The PDK used here is ASAP7 with modified .lib files: the timing, capacitance and power values were changed, while the .lef, .gds and wire RC files are unchanged. All results below are for the modified .lib, and differ from what the original PDK gives.

--- src/rtl/radio_pkg.sv ---
// radio_pkg: shared types and helpers for the hourly radio time-signal player.
//   state_e            sequencer states
//   tone_e             tone select driven into radio_tone_gen
//   bcd_hr_to_strikes  packed-BCD hour -> strike count (0 for an invalid hour)
package radio_pkg;

    typedef enum logic [2:0] {
        IDLE,
        PIP_ON,
        PIP_OFF,
        LONG,
        STRIKE_ON,
        STRIKE_OFF
    } state_e;

    typedef enum logic [1:0] {
        TONE_OFF,
        TONE_LO,
        TONE_HI
    } tone_e;

    // 12-hour strike count: hour mod 12 with 0 mapped to 12; invalid BCD or >23 gives 0.
    function automatic logic [3:0] bcd_hr_to_strikes(input logic [7:0] hour);
        logic [3:0] tens;
        logic [3:0] ones;
        logic [4:0] bin;
        tens = hour[7:4];
        ones = hour[3:0];
        if (ones > 4'd9 || tens > 4'd2 || (tens == 4'd2 && ones > 4'd3)) begin
            return 4'd0;
        end
        bin = 5'(tens) * 5'd10 + 5'(ones);
        if (bin >= 5'd12) begin
            bin = bin - 5'd12;
        end
        if (bin == 5'd0) begin
            return 4'd12;
        end
        return bin[3:0];
    endfunction

endpackage

--- src/rtl/radio_tone_gen.sv ---
// radio_tone_gen: registered square-wave generator for the chime speaker.
//   CP        system clock
//   CR        synchronous active-high clear
//   tone_sel  requested tone (off / 500 Hz low / 1 kHz high at a 2 kHz clock)
//   wave      registered square wave; restarts at 1 whenever tone_sel changes
module radio_tone_gen
    import radio_pkg::*;
(
    input  logic  CP,
    input  logic  CR,
    input  tone_e tone_sel,
    output logic  wave
);

    tone_e tone_q;
    logic  phase_q;
    logic  wave_q;

    always_ff @(posedge CP) begin
        if (CR) begin
            tone_q  <= TONE_OFF;
            phase_q <= 1'b0;
            wave_q  <= 1'b0;
        end else if (tone_sel != tone_q) begin
            // Every on-phase starts high on its first cycle.
            tone_q  <= tone_sel;
            phase_q <= 1'b0;
            wave_q  <= (tone_sel != TONE_OFF);
        end else begin
            unique case (tone_q)
                TONE_HI: wave_q <= ~wave_q;
                TONE_LO: begin
                    // Toggle on every second cycle.
                    phase_q <= ~phase_q;
                    if (phase_q) begin
                        wave_q <= ~wave_q;
                    end
                end
                default: wave_q <= 1'b0;
            endcase
        end
    end

    assign wave = wave_q;

endmodule

--- src/rtl/radio_chime_player.sv ---
// radio_chime_player: plays the hourly pip sequence on a one-bit speaker line.
//   CP           system clock (2 kHz)
//   CR           synchronous active-high clear
//   ALARM_Radio  hourly alarm level; a rising edge seen while idle starts a sequence
//   Hour         packed-BCD hour, captured at start (strike build only)
//   Mute         forces Speaker low without affecting sequencing
//   Speaker      tone output
//   Busy         high while a sequence is running
//   Done         high on the final cycle of a sequence
// Optional feature: define RADIO_STRIKE_EN to strike the hour count after the long pip.
module radio_chime_player
    import radio_pkg::*;
#(
    parameter int unsigned TICKS_PER_SEC = 2000,
    parameter int unsigned PIPS          = 5,
    parameter int unsigned PIP_TICKS     = 200,
    parameter int unsigned LONG_TICKS    = 1000,
    parameter int unsigned STRIKE_TICKS  = 600,
    parameter int unsigned STRIKE_GAP    = 1400
) (
    input  logic       CP,
    input  logic       CR,
    input  logic       ALARM_Radio,
    input  logic [7:0] Hour,
    input  logic       Mute,
    output logic       Speaker,
    output logic       Busy,
    output logic       Done
);

    localparam int unsigned MaxA = (TICKS_PER_SEC > LONG_TICKS) ? TICKS_PER_SEC : LONG_TICKS;
    localparam int unsigned MaxPhase =
        (MaxA > STRIKE_TICKS + STRIKE_GAP) ? MaxA : STRIKE_TICKS + STRIKE_GAP;
    localparam int unsigned CW = $clog2(MaxPhase + 1);

    localparam logic [CW-1:0] PipOnLast  = CW'(PIP_TICKS - 1);
    localparam logic [CW-1:0] PipOffLast = CW'(TICKS_PER_SEC - PIP_TICKS - 1);
    localparam logic [CW-1:0] LongLast   = CW'(LONG_TICKS - 1);
    localparam logic [3:0]    PipFinal   = 4'(PIPS - 1);

    state_e        state_q, state_d;
    logic [CW-1:0] cnt_q;
    logic [3:0]    pip_q;
    logic          alarm_q;
    logic          busy_q;
    logic          start;
    logic          seq_last;
    tone_e         tone_sel;
    logic          wave;

    assign start = ALARM_Radio & ~alarm_q;

`ifdef RADIO_STRIKE_EN
    localparam logic [CW-1:0] StrikeOnLast  = CW'(STRIKE_TICKS - 1);
    localparam logic [CW-1:0] StrikeOffLast = CW'(STRIKE_GAP - 1);

    logic [7:0] hour_q;
    logic [3:0] strike_n;
    logic [3:0] strike_q;

    assign strike_n = bcd_hr_to_strikes(hour_q);
    assign seq_last = (state_q == LONG && cnt_q == LongLast && strike_n == 4'd0) ||
                      (state_q == STRIKE_OFF && cnt_q == StrikeOffLast && strike_q == strike_n);
`else
    logic unused_hour;
    assign unused_hour = ^Hour;
    assign seq_last    = (state_q == LONG && cnt_q == LongLast);
`endif

    always_comb begin
        state_d = state_q;
        unique case (state_q)
            IDLE:    if (start) state_d = (PIPS == 1) ? LONG : PIP_ON;
            PIP_ON:  if (cnt_q == PipOnLast) state_d = PIP_OFF;
            PIP_OFF: if (cnt_q == PipOffLast) state_d = (pip_q == PipFinal) ? LONG : PIP_ON;
`ifdef RADIO_STRIKE_EN
            LONG:       if (cnt_q == LongLast) state_d = seq_last ? IDLE : STRIKE_ON;
            STRIKE_ON:  if (cnt_q == StrikeOnLast) state_d = STRIKE_OFF;
            STRIKE_OFF: if (cnt_q == StrikeOffLast) state_d = seq_last ? IDLE : STRIKE_ON;
`else
            LONG:       if (cnt_q == LongLast) state_d = IDLE;
`endif
            default: state_d = IDLE;
        endcase
    end

    // Tone follows the next state so Speaker is high on the first cycle of each on-phase.
    always_comb begin
        tone_sel = TONE_OFF;
        if (!CR) begin
            unique case (state_d)
                PIP_ON, STRIKE_ON: tone_sel = TONE_LO;
                LONG:              tone_sel = TONE_HI;
                default:           tone_sel = TONE_OFF;
            endcase
        end
    end

    always_ff @(posedge CP) begin
        if (CR) begin
            state_q <= IDLE;
            cnt_q   <= '0;
            pip_q   <= '0;
            alarm_q <= 1'b0;
            busy_q  <= 1'b0;
`ifdef RADIO_STRIKE_EN
            hour_q   <= '0;
            strike_q <= '0;
`endif
        end else begin
            alarm_q <= ALARM_Radio;
            state_q <= state_d;
            busy_q  <= (state_d != IDLE);
            cnt_q   <= (state_d != state_q || state_d == IDLE) ? '0 : cnt_q + 1'b1;
            if (state_d == IDLE) begin
                pip_q <= '0;
            end else if (state_d == PIP_ON && state_q != PIP_ON) begin
                pip_q <= pip_q + 4'd1;
            end
`ifdef RADIO_STRIKE_EN
            if (state_q == IDLE && start) begin
                hour_q <= Hour;
            end
            if (state_d == IDLE) begin
                strike_q <= '0;
            end else if (state_d == STRIKE_ON && state_q != STRIKE_ON) begin
                strike_q <= strike_q + 4'd1;
            end
`endif
        end
    end

    radio_tone_gen u_tone (
        .CP       (CP),
        .CR       (CR),
        .tone_sel (tone_sel),
        .wave     (wave)
    );

    assign Speaker = wave & ~Mute;
    assign Busy    = busy_q;
    assign Done    = seq_last;

endmodule

--- config.mk ---
export PLATFORM = asap7
export DESIGN_NAME = radio_chime_player
export DESIGN_NICKNAME = d
export VERILOG_FILES = /design/src/rtl/radio_pkg.sv /design/src/rtl/radio_tone_gen.sv /design/src/rtl/radio_chime_player.sv
export SDC_FILE = /design/constraint.sdc
export NUM_CORES = 1
export LEC_CHECK = 0
export BUFFER_PORTS_ARGS = -buffer_cell BUFx2_ASAP7_75t_R
export CAP_MARGIN = 15
export CORE_ASPECT_RATIO = 1.4
export CORE_UTILIZATION = 43
export CORNER = TC
export CTS_BUF_LIST = BUFx16f_ASAP7_75t_R
export DETAILED_ROUTE_END_ITERATION = 10
export GPL_ROUTABILITY_DRIVEN = 1
export GPL_TIMING_DRIVEN = 0
export SLEW_MARGIN = 20
export SYNTH_ARGS = -nofsm -noshare
export SYNTH_HDL_FRONTEND = slang
export SYNTH_HIERARCHICAL = 1
export SYNTH_MINIMUM_KEEP_SIZE = 0
export SYNTH_SLANG_ARGS = --single-unit
export TC_NLDM_LIB_FILES = /design/modified/asap7sc7p5t_AO_RVT_TT_nldm_211120.lib /design/modified/asap7sc7p5t_INVBUF_RVT_TT_nldm_220122.lib /design/modified/asap7sc7p5t_OA_RVT_TT_nldm_211120.lib /design/modified/asap7sc7p5t_SIMPLE_RVT_TT_nldm_211120.lib /design/modified/asap7sc7p5t_SEQ_RVT_TT_nldm_220123.lib
--- constraint.sdc ---
# times in ps, capacitances in fF
create_clock -name CP -period 700 [get_ports CP]
set_input_delay 70 -clock CP [delete_from_list [all_inputs] [get_ports CP]]
set_output_delay 70 -clock CP [all_outputs]
set_load 2 [all_outputs]
--- asap7_excerpts/config.mk ---
# Excerpt of asap7/config.mk
# The design's config.mk overrides what is set with ?=.
export DONT_USE_CELLS          = *x1p*_ASAP7* *xp*_ASAP7*
export DONT_USE_CELLS          += SDF* ICG*
export PLACE_DENSITY ?= 0.60
export MIN_ROUTING_LAYER       ?= M2
export MIN_CLK_ROUTING_LAYER   ?= M4
export MAX_ROUTING_LAYER       ?= M7
--- asap7_excerpts/tech.lef ---
# Excerpt of asap7/lef/asap7_tech_1x_201209.lef
LAYER M1
  TYPE ROUTING ;
  DIRECTION VERTICAL ;
  PITCH 0.036 ;
  WIDTH 0.018 ;
END M1
LAYER M2
  TYPE ROUTING ;
  DIRECTION HORIZONTAL ;
  WIDTH 0.018 ;
  PITCH 0.045 0.036 ;
END M2
LAYER M3
  TYPE ROUTING ;
  DIRECTION VERTICAL ;
  PITCH 0.036 ;
  WIDTH 0.018 ;
END M3
LAYER M4
  TYPE ROUTING ;
  DIRECTION HORIZONTAL ;
  PITCH 0.048 ;
  WIDTH 0.024 ;
END M4
LAYER M5
  TYPE ROUTING ;
  DIRECTION VERTICAL ;
  PITCH 0.048 ;
  WIDTH 0.024 ;
END M5
LAYER M6
  TYPE ROUTING ;
  DIRECTION HORIZONTAL ;
  PITCH 0.064 ;
  WIDTH 0.032 ;
END M6
LAYER M7
  TYPE ROUTING ;
  DIRECTION VERTICAL ;
  PITCH 0.064 ;
  WIDTH 0.032 ;
  TYPE ROUTING ;
  DIRECTION VERTICAL ;
END M7
# Excerpt of asap7/lef/asap7sc7p5t_28_R_1x_220121a.lef
SITE asap7sc7p5t
  CLASS CORE ;
  SIZE 0.054 BY 0.270 ;
END asap7sc7p5t
--- asap7_excerpts/setRC.tcl ---
# Excerpt of asap7/setRC.tcl
# Resistance in kohm and capacitance in fF, per um of wire. Final timing uses extracted values instead.
set_layer_rc -layer M2 -resistance 4.62311E-02 -capacitance 1.84542E-01
set_layer_rc -layer M3 -resistance 3.63251E-02 -capacitance 1.53955E-01
set_layer_rc -layer M4 -resistance 2.03083E-02 -capacitance 1.89434E-01
set_layer_rc -layer M5 -resistance 1.93005E-02 -capacitance 1.71593E-01
set_layer_rc -layer M6 -resistance 1.18619E-02 -capacitance 1.76146E-01
set_layer_rc -layer M7 -resistance 1.25311E-02 -capacitance 1.47030E-01
set_wire_rc -signal -resistance 3.23151E-02 -capacitance 1.73323E-01
set_wire_rc -clock -resistance 5.13971E-02 -capacitance 1.44549E-01
--- asap7_excerpts/modified/cells.lib ---
/* modified .lib: these are not the original PDK's values */
/* Excerpt of the modified library that the flow read. It holds, for a selection of cell families,
   the type with the most total area after synthesis of run 1. Some cells of the worst setup path
   after layout of run 1 are included. Delay tables are given for some arcs of that path, cut to the
   rows and columns near its slews and loads. Further tables are examples, with their first few
   index points only. Units and nominal conditions, the same in each file, are given once. Other
   cells, attributes and tables are omitted. */
/* /design/modified/asap7sc7p5t_AO_RVT_TT_nldm_211120.lib (modified) */
library (asap7sc7p5t_AO_RVT_TT_nldm_211120) {
  delay_model : table_lookup;
  capacitive_load_unit (1,ff);
  leakage_power_unit : "1pW";
  time_unit : "1ps";
  voltage_unit : "1V";
  nom_voltage : 0.7;
  lu_table_template (delay_template_7x7_x1) {
    variable_1 : input_net_transition;
    variable_2 : total_output_net_capacitance;
  }
  cell (AO221x1_ASAP7_75t_R) {
    area : 0.1458;
    leakage_power () {
      value : 53.3922;
    }
    pin (Y) {
      direction : output;
      function : "(A1 * A2) + (B1 * B2) + (C)";
      timing () {
        related_pin : "A1";
        timing_sense : positive_unate;
        timing_type : combinational;
        cell_rise (delay_template_7x7_x1) {
          index_1 ("5, 10, 20");
          index_2 ("0.72, 1.44, 2.88");
          values ( \
            "18.3261, 21.0497, 25.7193", \
            "19.3573, 22.0784, 26.7478", \
            "21.6926, 24.4201, 29.0766" \
          );
        }
      }
    }
    pin (A1) {
      direction : input;
      capacitance : 0.556854;
      rise_capacitance : 0.548607;
      fall_capacitance : 0.556854;
    }
    pin (A2) {
      direction : input;
      capacitance : 0.516375;
      rise_capacitance : 0.513763;
      fall_capacitance : 0.516375;
    }
    pin (B1) {
      direction : input;
      capacitance : 0.611046;
      rise_capacitance : 0.610821;
      fall_capacitance : 0.611046;
    }
    pin (B2) {
      direction : input;
      capacitance : 0.572246;
      rise_capacitance : 0.572246;
      fall_capacitance : 0.565698;
    }
    pin (C) {
      direction : input;
      capacitance : 0.568356;
      rise_capacitance : 0.560797;
      fall_capacitance : 0.568356;
    }
  }
}
/* /design/modified/asap7sc7p5t_INVBUF_RVT_TT_nldm_220122.lib (modified) */
library (asap7sc7p5t_INVBUF_RVT_TT_nldm_211120) {
  lu_table_template (delay_template_7x7_x1) {
    variable_1 : input_net_transition;
    variable_2 : total_output_net_capacitance;
  }
  power_lut_template (power_template_7x7_x1) {
    variable_1 : input_transition_time;
    variable_2 : total_output_net_capacitance;
  }
  cell (BUFx2_ASAP7_75t_R) {
    area : 0.0729;
    leakage_power () {
      value : 109.141;
    }
    pin (Y) {
      direction : output;
      function : "A";
      timing () {
        related_pin : "A";
        timing_sense : positive_unate;
        timing_type : combinational;
        cell_rise (delay_template_7x7_x1) {
          index_1 ("5, 10");
          index_2 ("1.44, 2.88");
          values ( \
            "12.5115, 14.9611", \
            "13.8249, 16.223" \
          );
        }
      }
    }
    pin (A) {
      direction : input;
      capacitance : 0.464823;
      rise_capacitance : 0.464823;
      fall_capacitance : 0.46478;
    }
  }
  cell (INVx1_ASAP7_75t_R) {
    area : 0.04374;
    leakage_power () {
      value : 33.2532;
    }
    pin (Y) {
      direction : output;
      function : "!A";
      timing () {
        related_pin : "A";
        timing_sense : negative_unate;
        timing_type : combinational;
        cell_rise (delay_template_7x7_x1) {
          index_1 ("5, 10");
          index_2 ("0.72, 1.44");
          values ( \
            "5.59479, 7.97141", \
            "7.04648, 9.40888" \
          );
        }
      }
      internal_power () {
        related_pin : "A";
        rise_power (power_template_7x7_x1) {
          index_1 ("5, 10, 20");
          index_2 ("0.72, 1.44");
          values ( \
            "0.162912, 0.167174", \
            "0.155758, 0.159779", \
            "0.153249, 0.155791" \
          );
        }
      }
    }
    pin (A) {
      direction : input;
      capacitance : 0.595131;
      rise_capacitance : 0.595131;
      fall_capacitance : 0.594861;
    }
  }
}
/* /design/modified/asap7sc7p5t_OA_RVT_TT_nldm_211120.lib (modified) */
library (asap7sc7p5t_OA_RVT_TT_nldm_211120) {
  lu_table_template (delay_template_7x7_x1) {
    variable_1 : input_net_transition;
    variable_2 : total_output_net_capacitance;
  }
  cell (OAI21x1_ASAP7_75t_R) {
    area : 0.11664;
    leakage_power () {
      value : 86.8527;
    }
    pin (Y) {
      direction : output;
      function : "(!A1 * !A2) + (!B)";
      timing () {
        related_pin : "A1";
        timing_sense : negative_unate;
        timing_type : combinational;
        cell_rise (delay_template_7x7_x1) {
          index_1 ("5, 10, 20");
          index_2 ("0.72, 1.44, 2.88");
          values ( \
            "5.26912, 6.72251, 9.60697", \
            "6.04279, 7.51077, 10.4134", \
            "7.64755, 9.19173, 12.1045" \
          );
        }
      }
    }
    pin (A1) {
      direction : input;
      capacitance : 1.01228;
      rise_capacitance : 1.01228;
      fall_capacitance : 0.998316;
    }
    pin (A2) {
      direction : input;
      capacitance : 0.866772;
      rise_capacitance : 0.866772;
      fall_capacitance : 0.866704;
    }
    pin (B) {
      direction : input;
      capacitance : 1.13813;
      rise_capacitance : 1.13618;
      fall_capacitance : 1.13813;
    }
  }
}
/* /design/modified/asap7sc7p5t_SIMPLE_RVT_TT_nldm_211120.lib (modified) */
library (asap7sc7p5t_SIMPLE_RVT_TT_nldm_211120) {
  lu_table_template (delay_template_7x7_x1) {
    variable_1 : input_net_transition;
    variable_2 : total_output_net_capacitance;
  }
  power_lut_template (power_template_7x7_x1) {
    variable_1 : input_transition_time;
    variable_2 : total_output_net_capacitance;
  }
  cell (AND2x2_ASAP7_75t_R) {
    area : 0.08748;
    leakage_power () {
      value : 110.842;
    }
    pin (Y) {
      direction : output;
      function : "(A * B)";
      timing () {
        related_pin : "A";
        timing_sense : positive_unate;
        timing_type : combinational;
        cell_rise (delay_template_7x7_x1) {
          index_1 ("5, 10");
          index_2 ("1.44, 2.88");
          values ( \
            "10.7919, 12.7819", \
            "11.4646, 13.4486" \
          );
        }
      }
      internal_power () {
        related_pin : "B";
        rise_power (power_template_7x7_x1) {
          index_1 ("5, 10, 20");
          index_2 ("1.44, 2.88, 5.76");
          values ( \
            "0.136576, 0.142759, 0.14909", \
            "0.133938, 0.140053, 0.146529", \
            "0.129186, 0.132735, 0.138383" \
          );
        }
      }
    }
    pin (A) {
      direction : input;
      capacitance : 0.454326;
      rise_capacitance : 0.454326;
      fall_capacitance : 0.441897;
    }
    pin (B) {
      direction : input;
      capacitance : 0.494743;
      rise_capacitance : 0.494463;
      fall_capacitance : 0.494743;
    }
  }
  cell (NAND2x1_ASAP7_75t_R) {
    area : 0.08748;
    leakage_power () {
      value : 64.7772;
    }
    pin (Y) {
      direction : output;
      function : "(!A) + (!B)";
      timing () {
        related_pin : "A";
        timing_sense : negative_unate;
        timing_type : combinational;
        cell_rise (delay_template_7x7_x1) {
          index_1 ("5, 10, 20");
          index_2 ("0.72, 1.44");
          values ( \
            "7.05643, 9.07208", \
            "8.2229, 10.3047", \
            "10.7105, 12.7531" \
          );
        }
      }
    }
    pin (A) {
      direction : input;
      capacitance : 1.11891;
      rise_capacitance : 1.11891;
      fall_capacitance : 1.07799;
    }
    pin (B) {
      direction : input;
      capacitance : 1.11907;
      rise_capacitance : 1.11739;
      fall_capacitance : 1.11907;
    }
  }
  cell (NOR2x1_ASAP7_75t_R) {
    area : 0.08748;
    leakage_power () {
      value : 57.444;
    }
    pin (Y) {
      direction : output;
      function : "(!A * !B)";
      timing () {
        related_pin : "A";
        timing_sense : negative_unate;
        timing_type : combinational;
        cell_rise (delay_template_7x7_x1) {
          index_1 ("5, 10, 20");
          index_2 ("0.72, 1.44, 2.88");
          values ( \
            "4.93795, 6.43068, 9.37139", \
            "5.73794, 7.24246, 10.1984", \
            "7.00809, 8.68223, 11.6541" \
          );
        }
      }
    }
    pin (A) {
      direction : input;
      capacitance : 1.27173;
      rise_capacitance : 1.22395;
      fall_capacitance : 1.27173;
    }
    pin (B) {
      direction : input;
      capacitance : 1.29182;
      rise_capacitance : 1.29182;
      fall_capacitance : 1.28868;
    }
  }
  cell (OR3x1_ASAP7_75t_R) {
    area : 0.08748;
    leakage_power () {
      value : 44.4539;
    }
    pin (Y) {
      direction : output;
      function : "(A) + (B) + (C)";
      timing () {
        related_pin : "C";
        timing_sense : positive_unate;
        timing_type : combinational;
        cell_fall (delay_template_7x7_x1) {
          index_1 ("5, 10, 20, 40");
          index_2 ("0.72, 1.44, 2.88");
          values ( \
            "14.8191, 16.7139, 19.863", \
            "15.4092, 17.3155, 20.4691", \
            "16.5161, 18.4198, 21.5603", \
            "18.4707, 20.3931, 23.5554" \
          );
        }
      }
    }
    pin (A) {
      direction : input;
      capacitance : 0.532358;
      rise_capacitance : 0.532358;
      fall_capacitance : 0.530471;
    }
    pin (B) {
      direction : input;
      capacitance : 0.497756;
      rise_capacitance : 0.487569;
      fall_capacitance : 0.497756;
    }
    pin (C) {
      direction : input;
      capacitance : 0.498013;
      rise_capacitance : 0.486876;
      fall_capacitance : 0.498013;
    }
  }
  cell (XNOR2x2_ASAP7_75t_R) {
    area : 0.16038;
    leakage_power () {
      value : 149.018;
    }
    pin (Y) {
      direction : output;
      function : "(A * B) + (!A * !B)";
      timing () {
        related_pin : "A";
        timing_sense : positive_unate;
        timing_type : combinational;
        when : "B";
        cell_rise (delay_template_7x7_x1) {
          index_1 ("5, 10");
          index_2 ("1.44, 2.88, 5.76");
          values ( \
            "15.4174, 18.0193, 22.4877", \
            "16.2303, 18.8319, 23.3011" \
          );
        }
      }
    }
    pin (A) {
      direction : input;
      capacitance : 1.12828;
      rise_capacitance : 1.12334;
      fall_capacitance : 1.12828;
    }
    pin (B) {
      direction : input;
      capacitance : 1.0908;
      rise_capacitance : 1.0908;
      fall_capacitance : 0.969493;
    }
  }
}
/* /design/modified/asap7sc7p5t_SEQ_RVT_TT_nldm_220123.lib (modified) */
library (asap7sc7p5t_SEQ_RVT_TT_nldm_220123) {
  lu_table_template (delay_template_7x7) {
    variable_1 : input_net_transition;
    variable_2 : total_output_net_capacitance;
  }
  power_lut_template (passive_power_template_7x1) {
    variable_1 : input_transition_time;
  }
  cell (DFFHQNx1_ASAP7_75t_R) {
    area : 0.2916;
    leakage_power () {
      value : 105.679;
    }
    pin (QN) {
      direction : output;
      function : "IQN";
      timing () {
        related_pin : "CLK";
        timing_sense : non_unate;
        timing_type : rising_edge;
        cell_fall (delay_template_7x7) {
          index_1 ("10, 20");
          index_2 ("2.88, 5.76");
          values ( \
            "39.444, 47.5214", \
            "41.5703, 49.6497" \
          );
        }
      }
    }
    pin (CLK) {
      direction : input;
      capacitance : 0.484231;
      rise_capacitance : 0.483956;
      fall_capacitance : 0.484231;
      internal_power () {
        when : "(!D * !QN)";
        fall_power (passive_power_template_7x1) {
          index_1 ("5, 10");
          values ( \
            "0.545145, 0.541885" \
          );
        }
      }
    }
    pin (D) {
      direction : input;
      capacitance : 0.569998;
      rise_capacitance : 0.569998;
      fall_capacitance : 0.56682;
    }
    ff (IQN,IQNN) {
      clocked_on : "CLK";
      next_state : "!D";
    }
  }
}
# results with the modified .lib
======== The excerpt's cells in the synthesized netlist of run 1 ========
instances and area
  cell type                      count  total area (µm²)
  DFFHQNx1                       23     6.707
  AND2x2                         12     1.050
  INVx1                          24     1.050
  OR3x1                          9      0.787
  NOR2x1                         8      0.700
  XNOR2x2                        4      0.642
  OAI21x1                        5      0.583
  BUFx2                          7      0.510
  AO221x1                        3      0.437
  NAND2x1                        1      0.087
  types not in the excerpt (20)  54     5.876
  all cells                      150    18.429

======== Slew, load and delay along the final worst setup path of run 1 ========
With extracted wires. A load is pins plus wire; the timer also models wire resistance, so a delay can differ from the table's value at that load.
start of the path
  path kind ............................... reg2out
  clock arrival at the launching flip-flop .. 27.5 ps
arc by arc
  cell type  pins       transitions   wire delay to the input (ps)  input transition (ps)  output load (fF)  cell delay (ps)  output arrival (ps)
  DFFHQNx1   CLK to QN  rise to fall  0.0                           10.8                   4.07              42.7             70.1
  OR3x1      A to Y     fall to fall  0.6                           29.1                   3.52              23.1             93.8
  OR3x2      C to Y     fall to fall  0.4                           17.0                   4.62              23.9             118.2
  OR5x1      E to Y     fall to fall  0.5                           14.6                   2.85              31.1             149.8
  OR3x1      C to Y     fall to fall  0.3                           17.1                   0.61              15.9             166.0
  INVx1      A to Y     fall to rise  0.0                           5.9                    0.59              5.4              171.4
  BUFx2      A to Y     rise to rise  0.0                           6.3                    2.13              13.9             185.4
end of the path
  arrival ................................. 185.6 ps
  required time ........................... 630.0 ps
  path slack .............................. 444.4 ps

# results with the modified .lib
==> results of run 1 <==
[kinds of logic after synthesis]
family | Yosys count | share of synthesized area (%)
DFF | 23 | 36.4
and+or+nand+nor | 59 | 30.0
xor gates and xnor gates | 7 | 6.09
AOI/OAI and AO/OA | 26 | 17.0
buffers and inverters | 35 | 10.5
[how the worst max path moves through the flow]
stage	end	cells past startpoint	slack [ps]	startpoint
global route	Done	6	440	cnt_q[0]$_SDFF_PP0_
detailed placement	u_tone/phase_q$_SDFFE_PP0P_	11	458	cnt_q[0]$_SDFF_PP0_
CTS	Done	6	446	cnt_q[0]$_SDFF_PP0_
global placement	u_tone/phase_q$_SDFFE_PP0P_	10	461	cnt_q[0]$_SDFF_PP0_
finish	Done	6	444	cnt_q[0]$_SDFF_PP0_
floorplan	u_tone/phase_q$_SDFFE_PP0P_	10	471	cnt_q[0]$_SDFF_PP0_
[metrics by stage]
step           util, %  cell area (sq um)
6_report          52.3               21.5
5_1_grt           52.3               21.5
4_1_cts           52.3               21.5
3_5_place_dp      49.7               20.5
3_3_place_gp      49.7               20.5
2_1_floorplan        -               18.4
[cells in the mapped netlist (all sizes together)]
master | count | area share, %
INV | 25 | 6.0
DFFHQN | 23 | 36
AND2 | 12 | 5.7
AND3 | 11 | 5.2
BUF | 10 | 4.5
OR3 | 10 | 4.8
AND4 | 8 | 4.5
NOR2 | 8 | 3.8
OAI21 | 5 | 3.2
AO21 | 4 | 1.9
OR5 | 4 | 2.5
XNOR2 | 4 | 3.5
AO221 | 3 | 2.4
AO33 | 3 | 2.4
OA21 | 3 | 1.7
XOR2 | 3 | 2.6
AO22 | 2 | 1.4
AO32 | 2 | 1.3
OA211 | 2 | 1.3
OR2 | 2 | 0.95
OR4 | 2 | 1.1
AOI211 | 1 | 0.95
AOI21 | 1 | 0.63
NAND2 | 1 | 0.47
NOR3 | 1 | 0.87
[registers in the layout, indices dropped and copies added, names as in the netlist]
register        cells
u_tone/wave         1
Busy                1
state_q             2
cnt_q              11
u_tone/phase_q      1
alarm_q             1
pip_q               4
u_tone/tone_q       2
[final cells by class]
class	count	area [sq um]	share of cell area, %
well taps	56	1.63	7.58
clock buffers	3	0.962	4.47
inverters	25	1.11	5.14
flip-flops and latches	23	6.71	31.1
multi-input cells	92	9.78	45.4
repair buffers	6	0.437	2.03
plain buffers	10	0.831	3.86
clock inverters	1	0.0875	0.406
[metal layers]
layer	GRT usage [%]	up-vias	routed length [um]
M5	1.71	0	9
M1	-	538	-
M7	0	-	0
M2	10.6	698	109
M6	0	0	0
M4	1.17	11	16
M3	12.0	55	171
[worst register-to-register path, delay by kind of cell (launching register included)]
kind / cells / stage delay [ps]
AO/OA/AOI/OAI: 3 / 63
buffers and inverters: 2 / 22
flip-flops: 1 / 43
AND/OR/NAND/NOR: 6 / 114
[report_power, final]
part	switching (mW)	internal, mW
combinational	0.00456	0.00384
sequential	0.000840	0.0387
clock	0.0153	0.0236
total	0.0207	0.0662
==> results.py, run 1 <==
metrics = {
    "outcome": {
        "status": "finished, final reports clean",
    },
    "setup_path": {
        "crit_buf_inv": 2,
        "cp_slowest_stage_delay_ps": 43,
        "r2r-end": "u_tone/phase_q$_SDFFE_PP0P_",
        "endpoint_kind": "output pin",
        "cp_slowest_cell": "DFFHQNx1",
        "critPathMaxFanout": 5,
        "reg2reg_from": "cnt_q[0]$_SDFF_PP0_",
        "r2r_setup_slack_ps": 455,
        "reg2regPathDepth": 11,
        "cp_top_family": "simple AND/OR/NAND/NOR gates",
        "crit_top_cell": "OR3x1",
        "startpoint_type": "register",
        "path_cells": "OR3x1 > OR3x2 > OR5x1 > OR3x1 > INVx1 > BUFx2",
        "critical_path_arrival_ps": 186,
        "worstPathRequired_ps": 630,
        "critPathKind": "reg2out",
    },
    "synth": {
        "yosys_warnings": 33,
        "syn_nets": 162,
        "synthesis.instances": 150,
        "synth-seq-cells": 23,
        "syn_area_per_cell_sq_um": 0.123,
        "synth_cell_types": 30,
        "syn_area_sq_um": 18.4,
        "ys_seq_area_share_pct": 36.4,
    },
    "sta": {
        "slew-limit-headroom_pct": 90.3,
        "clock_skew_ps": 2.32,
        "layout_min_cycle_time_ps": 256,
        "setup_viol": 0,
        "fin_crit_sh_pct": 36.5,
        "fin_ws_ps": 444,
        "worst_pin_slew_ps": 31.1,
        "max_freq_mhz": 3910,
        "finalMaxSlewViolations": 0,
        "setup_tns_ps": 0,
        "fin_hold_ws_ps": 39.9,
        "rsz0062_at_grt": "false",
        "finalHoldViolCount": 0,
    },
    "worst_hold_path": {
        "worstHoldStart": "cnt_q[2]$_SDFF_PP0_",
        "hold_path_end": "cnt_q[2]$_SDFF_PP0_",
        "min_path_cells": 2,
        "min_path_type": "reg2reg",
    },
    "clocking": {
        "cts.clk_slew.worst_paths_ps": 11,
        "clock_latency_ps": 27,
        "cts_tree": "built",
        "cts-resized-gates": 0,
        "cts_sinks": 23,
        "cts_hold_buffers": 0,
        "clk_path_buf_depth": 2,
        "cts-root-buf": "BUFx16f",
        "numCtsBuffers": 3,
        "cts_setup_buffers": 0,
        "htree_num_levels": 1,
    },
    "placed_design": {
        "placed_cells": 212,
        "dpl_worst_slack_ps": 458,
        "dp_hpwl_um": 233,
        "gp_congestion": 0.490,
        "place.port_buffers": 6,
    },
    "drt": {
        "num_vias": 1302,
        "vias_per_cell": 6.03,
        "dr.pass1.iters": 4,
        "wl_per_cell_um": 1.42,
        "postRouteAntennaNets": 0,
        "drcViolationCount": 0,
        "wirelength_um": 306,
        "drt_iter0_markers": 31,
    },
    "power": {
        "fin_total_pwr_mw": 0.0869,
        "ir_worst_vdd_v": 0.00200,
        "powerDensity_nw_per_um2": 4030,
        "leakage_nw": 11.7,
    },
    "die": {
        "die_area_sq_um": 73.4,
        "ios": 15,
        "start_util_pct": 44.7,
        "chipWidth_um": 7.53,
        "core_area_sq_um": 41.2,
        "die-height_um": 9.75,
        "num_rows": 28,
    },
    "layout": {
        "drive_gt1_share_pct": 32.5,
        "final_common_cell": "INVx1",
        "fin_cells": 216,
        "layout_common_cells": "24 x INVx1, 23 x DFFHQNx1, 13 x BUFx2",
        "nNetsFinal": 173,
        "diodes": 0,
        "area.growth.synth_to_final_pct": 16.9,
        "fillerInstances": 237,
    },
    "global_routing": {
        "grt_pass1_vias": 1238,
        "grt_max_degree": 15,
        "groute.usage.overall_pct": 5.31,
        "grt_pass1_wl_um": 526,
        "grt-ovfl-total": 0,
    },
    "flow_run": {
        "drv_cap": 0,
    },
}
No activity file was read; power rests on OpenSTA's default activity.
==> inputs of run 2 (changes only) <==
- clock period: 700 -> 249 ps (I/O delays scaled with it)
# results with the modified .lib
==> run 2 against run 1 <==
- global-route usage unchanged
- cell count up 0.93%
- sequential share of layout area shrank 0.25 points
- total power grew to 2.8 times the previous value
- largest cell class unchanged
- critical endpoint is now u_tone/phase_q$_SDFFE_PP0P_
- core utilization up 0.42 points
- routed wire length grew 0.65%
- critical path depth grew 5
- combinational power increased to 2.9 times the previous value
- register-to-register slack worse by 450 ps
==> results.py, run 2 (synthesized netlist as in run 1, its figures left out) <==
metrics = {
    "setup_path": {
        "cp_slowest_stage_delay_ps": 41,
        "endpoint_kind": "register",
        "startpoint_type": "register",
        "reg2regPathDepth": 11,
        "r2r_setup_slack_ps": 6,
        "cp_slowest_cell": "DFFHQNx1",
        "worstPathRequired_ps": 273,
        "critPathKind": "reg2reg",
        "reg2reg_from": "cnt_q[1]$_SDFF_PP0_",
        "critPathMaxFanout": 8,
        "path_cells": "OR3x1 > OR3x2 > OR5x1 > AO32x1 > BUFx6f > NOR2x1 > AND2x2 > INVx1 > AND2x2 > AO22x1 > AO32x1",
        "setup.worst_path.start": "cnt_q[1]$_SDFF_PP0_",
        "critical_path_arrival_ps": 268,
        "r2r-end": "u_tone/phase_q$_SDFFE_PP0P_",
    },
    "power": {
        "powerDensity_nw_per_um2": 11200,
        "fin_total_pwr_mw": 0.244,
        "ir_worst_vdd_v": 0.00564,
        "leakage_nw": 12.0,
    },
    "sta": {
        "rsz0062_at_grt": "false",
        "fin_crit_sh_pct": 97.7,
        "setup_tns_ps": 0,
        "clock_skew_ps": 2.44,
        "slew-limit-headroom_pct": 90.8,
        "finalHoldViolCount": 0,
        "setup_viol": 0,
        "finalMaxSlewViolations": 0,
        "max_freq_mhz": 4110,
        "layout_min_cycle_time_ps": 243,
        "worst_pin_slew_ps": 29.5,
        "fin_hold_ws_ps": 11.9,
    },
    "worst_hold_path": {
        "min_path_cells": 2,
        "min_path_type": "in2reg",
        "hold_path_end": "alarm_q$_SDFF_PP0_",
        "worstHoldStart": "ALARM_Radio",
    },
    "die": {
        "num_rows": 28,
        "chipWidth_um": 7.53,
        "start_util_pct": 44.7,
        "ios": 15,
        "die-height_um": 9.75,
        "die_area_sq_um": 73.4,
        "core_area_sq_um": 41.2,
    },
    "clocking": {
        "cts.clk_slew.worst_paths_ps": 11,
        "numCtsBuffers": 3,
        "cts_tree": "built",
        "htree_num_levels": 1,
        "clk_path_buf_depth": 2,
        "clock_latency_ps": 27,
        "cts_sinks": 23,
        "cts-root-buf": "BUFx16f",
        "cts_hold_buffers": 0,
    },
    "drt": {
        "wl_m3_um": 172,
        "m4_length_um": 16,
        "vias_per_cell": 5.98,
        "m2Wirelength_um": 110,
        "drt_iter0_markers": 35,
        "wl_per_cell_um": 1.41,
        "drcViolationCount": 0,
        "dr.pass1.iters": 4,
        "postRouteAntennaNets": 0,
        "wirelength_um": 308,
        "num_vias": 1304,
    },
    "global_routing": {
        "grt-ovfl-total": 0,
        "grt_max_degree": 15,
        "grt_pass1_wl_um": 526,
        "grt_pass1_vias": 1238,
        "groute.usage.overall_pct": 5.31,
    },
    "layout": {
        "reg.largest.list": "cnt_q (11), pip_q (4)",
        "drive_gt1_share_pct": 33.3,
        "diodes": 0,
        "regMostFlops": "cnt_q",
        "nNetsFinal": 175,
        "layout_common_cells": "24 x INVx1, 23 x DFFHQNx1, 13 x BUFx2",
        "largest_reg_flops": 11,
        "final_util_pct": 52.7,
        "area.growth.synth_to_final_pct": 17.9,
        "final_common_cell": "INVx1",
    },
    "placed_design": {
        "gp_congestion": 0.490,
        "place.port_buffers": 6,
        "dp_hpwl_um": 233,
    },
    "flow_run": {
        "drv_cap": 0,
    },
    "outcome": {
        "status": "finished, final reports clean",
    },
}
run 2: cell types whose count changed in the layout (fill, tap and decap cells not counted):
cell / previous run / this run
BUFx3: 2 / 4
run 2: how the worst max path moves through the flow:
stage / slack, ps / to
6_report: 6 / u_tone/phase_q$_SDFFE_PP0P_
5_1_grt: 0.3 / u_tone/phase_q$_SDFFE_PP0P_
4_1_cts: 5 / u_tone/phase_q$_SDFFE_PP0P_
3_5_place_dp: 7 / u_tone/phase_q$_SDFFE_PP0P_
3_3_place_gp: 10 / u_tone/phase_q$_SDFFE_PP0P_
2_1_floorplan: 20 / u_tone/phase_q$_SDFFE_PP0P_
run 2: layer usage:
layer / vias up / track usage, % / part of all wire [%]
M4: 9 / 1.17 / 5.2
M5: 0 / 1.71 / 2.6
M7: - / 0 / 0
M3: 58 / 12.0 / 56
M6: 0 / 0 / 0
M1: 542 / - / -
M2: 695 / 10.6 / 36
run 2: final cells by class:
cell class / count / area, sq um
Inverter: 25 / 1.11
Clock inverter: 1 / 0.0875
Tap cell: 56 / 1.63
Timing Repair Buffer: 8 / 0.612
Fill cell: 238 / 19.5
Sequential cell: 23 / 6.71
Buffer: 10 / 0.831
Multi-Input combinational cell: 92 / 9.78
Clock buffer: 3 / 0.962
run 2: what timing repair did:
action	in CTS	in global routing
gates resized for setup	0	0
setup buffers	0	2
setup endpoints to repair	0	1
run 2: critical path: cells and delay by family, from the launching register on:
| kind | cells | cell delay, ps |
|---|---|---|
| DFF | 1 | 41 |
| buffers and inverters | 2 | 22 |
| and+or+nand+nor | 6 | 112 |
| AOI/OAI and AO/OA | 3 | 63 |
run 2: report_power, final:
| group | internal, mW | total (mW) | leakage [nW] | switching (mW) |
|---|---|---|---|---|
| registers | 0.109 | 0.111 | 2.34 | 0.00223 |
| logic | 0.0112 | 0.0243 | 8.39 | 0.0131 |
| clock network | 0.0665 | 0.109 | 1.29 | 0.0426 |
| total | 0.186 | 0.244 | 12.0 | 0.0580 |
run 2: per-stage QoR:
step,cell area (sq um),setup slack (ps),instances
6_report,21.7,5.64,218
2_1_floorplan,18.4,20.2,150
4_1_cts,21.5,5.19,216
3_3_place_gp,20.5,9.80,212
5_1_grt,21.7,0.329,218
3_5_place_dp,20.5,7.38,212
==> inputs of run 3 (changes only) <==
- RECOVER_POWER: default -> 100
# results with the modified .lib
==> run 3 against run 2 <==
- critical path depth unchanged
- register-to-register slack barely moved
- largest cell class unchanged
- clock power is essentially flat
==> results.py, run 3 (synthesized netlist as in run 1, its figures left out) <==
metrics = {
    "setup_path": {
        "setup.worst_path.start": "cnt_q[1]$_SDFF_PP0_",
        "critPathKind": "reg2reg",
        "reg2reg_from": "cnt_q[1]$_SDFF_PP0_",
        "worstPathRequired_ps": 273,
        "startpoint_type": "register",
        "cp_slowest_cell": "DFFHQNx1",
        "critical_path_arrival_ps": 268,
        "endpoint_kind": "register",
        "critPathMaxFanout": 8,
        "path_cells": "OR3x1 > OR3x2 > OR5x1 > AO32x1 > BUFx6f > NOR2x1 > AND2x2 > INVx1 > AND2x2 > AO22x1 > AO32x1",
        "cp_slowest_stage_delay_ps": 41,
    },
    "power": {
        "combPwrFrac_pct": 9.9,
        "powerDensity_nw_per_um2": 11300,
        "p_switching_mw": 0.0580,
        "pwr-share-seq_pct": 45.4,
        "leakage_nw": 12.0,
        "p_int_mw": 0.186,
        "clkPwrFrac_pct": 44.7,
        "ir_worst_vdd_v": 0.00564,
        "switching_share_pct": 23.7,
    },
    "layout": {
        "area.growth.synth_to_final_pct": 17.8,
        "nNetsFinal": 175,
        "fillerInstances": 239,
        "postLayoutCellArea_sq_um": 21.7,
        "regMostFlops": "cnt_q",
        "final_common_cell": "INVx1",
        "largest_reg_flops": 11,
        "layout_common_cells": "24 x INVx1, 23 x DFFHQNx1, 14 x BUFx2",
        "diodes": 0,
        "reg.largest.list": "cnt_q (11), pip_q (4)",
        "drive_gt1_share_pct": 33.3,
    },
    "clocking": {
        "clk_path_buf_depth": 2,
        "clock_latency_ps": 27,
        "cts_sinks": 23,
        "cts-root-buf": "BUFx16f",
        "numCtsBuffers": 3,
        "cts.clk_slew.worst_paths_ps": 11,
        "htree_num_levels": 1,
        "cts_tree": "built",
    },
    "placed_design": {
        "dp_hpwl_um": 233,
        "dpl-instance-area_sq_um": 20.5,
        "place.port_buffers": 6,
        "gp_congestion": 0.490,
        "dpl_worst_slack_ps": 7.38,
    },
    "global_routing": {
        "grt_pass1_wl_um": 526,
        "groute.usage.overall_pct": 5.31,
        "grt_pass1_vias": 1238,
        "grt-ovfl-total": 0,
        "grt_max_degree": 15,
    },
    "drt": {
        "wirelength_um": 308,
        "dr.pass1.iters": 4,
        "drcViolationCount": 0,
        "num_vias": 1304,
        "wl_per_cell_um": 1.41,
        "vias_per_cell": 5.98,
        "postRouteAntennaNets": 0,
        "drt_iter0_markers": 35,
    },
    "die": {
        "core_area_sq_um": 41.2,
        "chipWidth_um": 7.53,
        "num_rows": 28,
        "start_util_pct": 44.7,
        "ios": 15,
        "die-height_um": 9.75,
        "die_area_sq_um": 73.4,
    },
    "sta": {
        "setup_viol": 0,
        "max_freq_mhz": 4110,
        "layout_min_cycle_time_ps": 243,
        "finalHoldViolCount": 0,
        "clock_skew_ps": 2.44,
        "fin_ws_ps": 5.64,
        "setup_tns_ps": 0,
        "fin_crit_sh_pct": 97.7,
        "fin_hold_ws_ps": 11.9,
        "rsz0062_at_grt": "false",
        "finalMaxSlewViolations": 0,
        "worst_pin_slew_ps": 29.5,
        "slew-limit-headroom_pct": 90.8,
    },
    "worst_hold_path": {
        "min_path_type": "in2reg",
        "worstHoldStart": "ALARM_Radio",
    },
    "flow_run": {
        "drv_cap": 0,
    },
    "outcome": {
        "status": "finished, final reports clean",
    },
}
[run 3: final cells by class]
class | count | area [sq um] | share of cell area, %
multi-input cells | 92 | 9.78 | 45.1
clock inverters | 1 | 0.0875 | 0.403
flip-flops and latches | 23 | 6.71 | 30.9
clock buffers | 3 | 0.962 | 4.43
repair buffers | 8 | 0.612 | 2.82
inverters | 25 | 1.11 | 5.10
plain buffers | 10 | 0.816 | 3.76
well taps | 56 | 1.63 | 7.52
[run 3: worst paths after layout]
check | to | slack, ps | cells after the start
hold / removal | alarm_q$_SDFF_PP0_ | 12 | 2
hold reg to reg | cnt_q[0]$_SDFF_PP0_ | 37 | 1
setup reg to reg | u_tone/phase_q$_SDFFE_PP0P_ | 6 | 11
setup / recovery | u_tone/phase_q$_SDFFE_PP0P_ | 6 | 11
[run 3: stage by stage]
| stage | utilization [%] | total power [mW] | std cells |
|---|---|---|---|
| 2_1_floorplan | - | 0.133 | 150 |
| 3_3_place_gp | 49.7 | 0.137 | 212 |
| 3_5_place_dp | 49.7 | 0.137 | 212 |
| 4_1_cts | 52.3 | 0.245 | 216 |
| 5_1_grt | 52.7 | 0.251 | 218 |
| 6_report | 52.7 | 0.244 | 218 |
[run 3: critical path, delay by kind of cell, from the launching register on]
kind | cells | cell delay (ps)
AOI/OAI and AO/OA | 3 | 63
buffers and inverters | 2 | 22
DFF | 1 | 41
and+or+nand+nor | 6 | 112
[run 3: repair_timing]
| action | in CTS | in global routing |
|---|---|---|
| setup buffers | 0 | 2 |
| hold buffers | 0 | 0 |
| resized for setup | 0 | 0 |
| endpoints found under the setup margin | 0 | 1 |
[run 3: power groups by stage]
stage	clock network (mW)	registers, mW	logic, mW
2_1_floorplan	0	0.113	0.0198
3_3_place_gp	0	0.113	0.0234
6_report	0.109	0.111	0.0242
3_5_place_dp	0	0.113	0.0236
4_1_cts	0.110	0.111	0.0237
5_1_grt	0.114	0.111	0.0255
[run 3: metal layers]
metal | global-route usage [%] | share of wire, % | up-vias | routed length, um
M3 | 12.0 | 56 | 58 | 172
M2 | 10.6 | 36 | 695 | 110
M1 | - | - | 542 | -
M4 | 1.17 | 5.2 | 9 | 16
M6 | 0 | 0 | 0 | 0
M7 | 0 | 0 | - | 0
M5 | 1.71 | 2.6 | 0 | 8
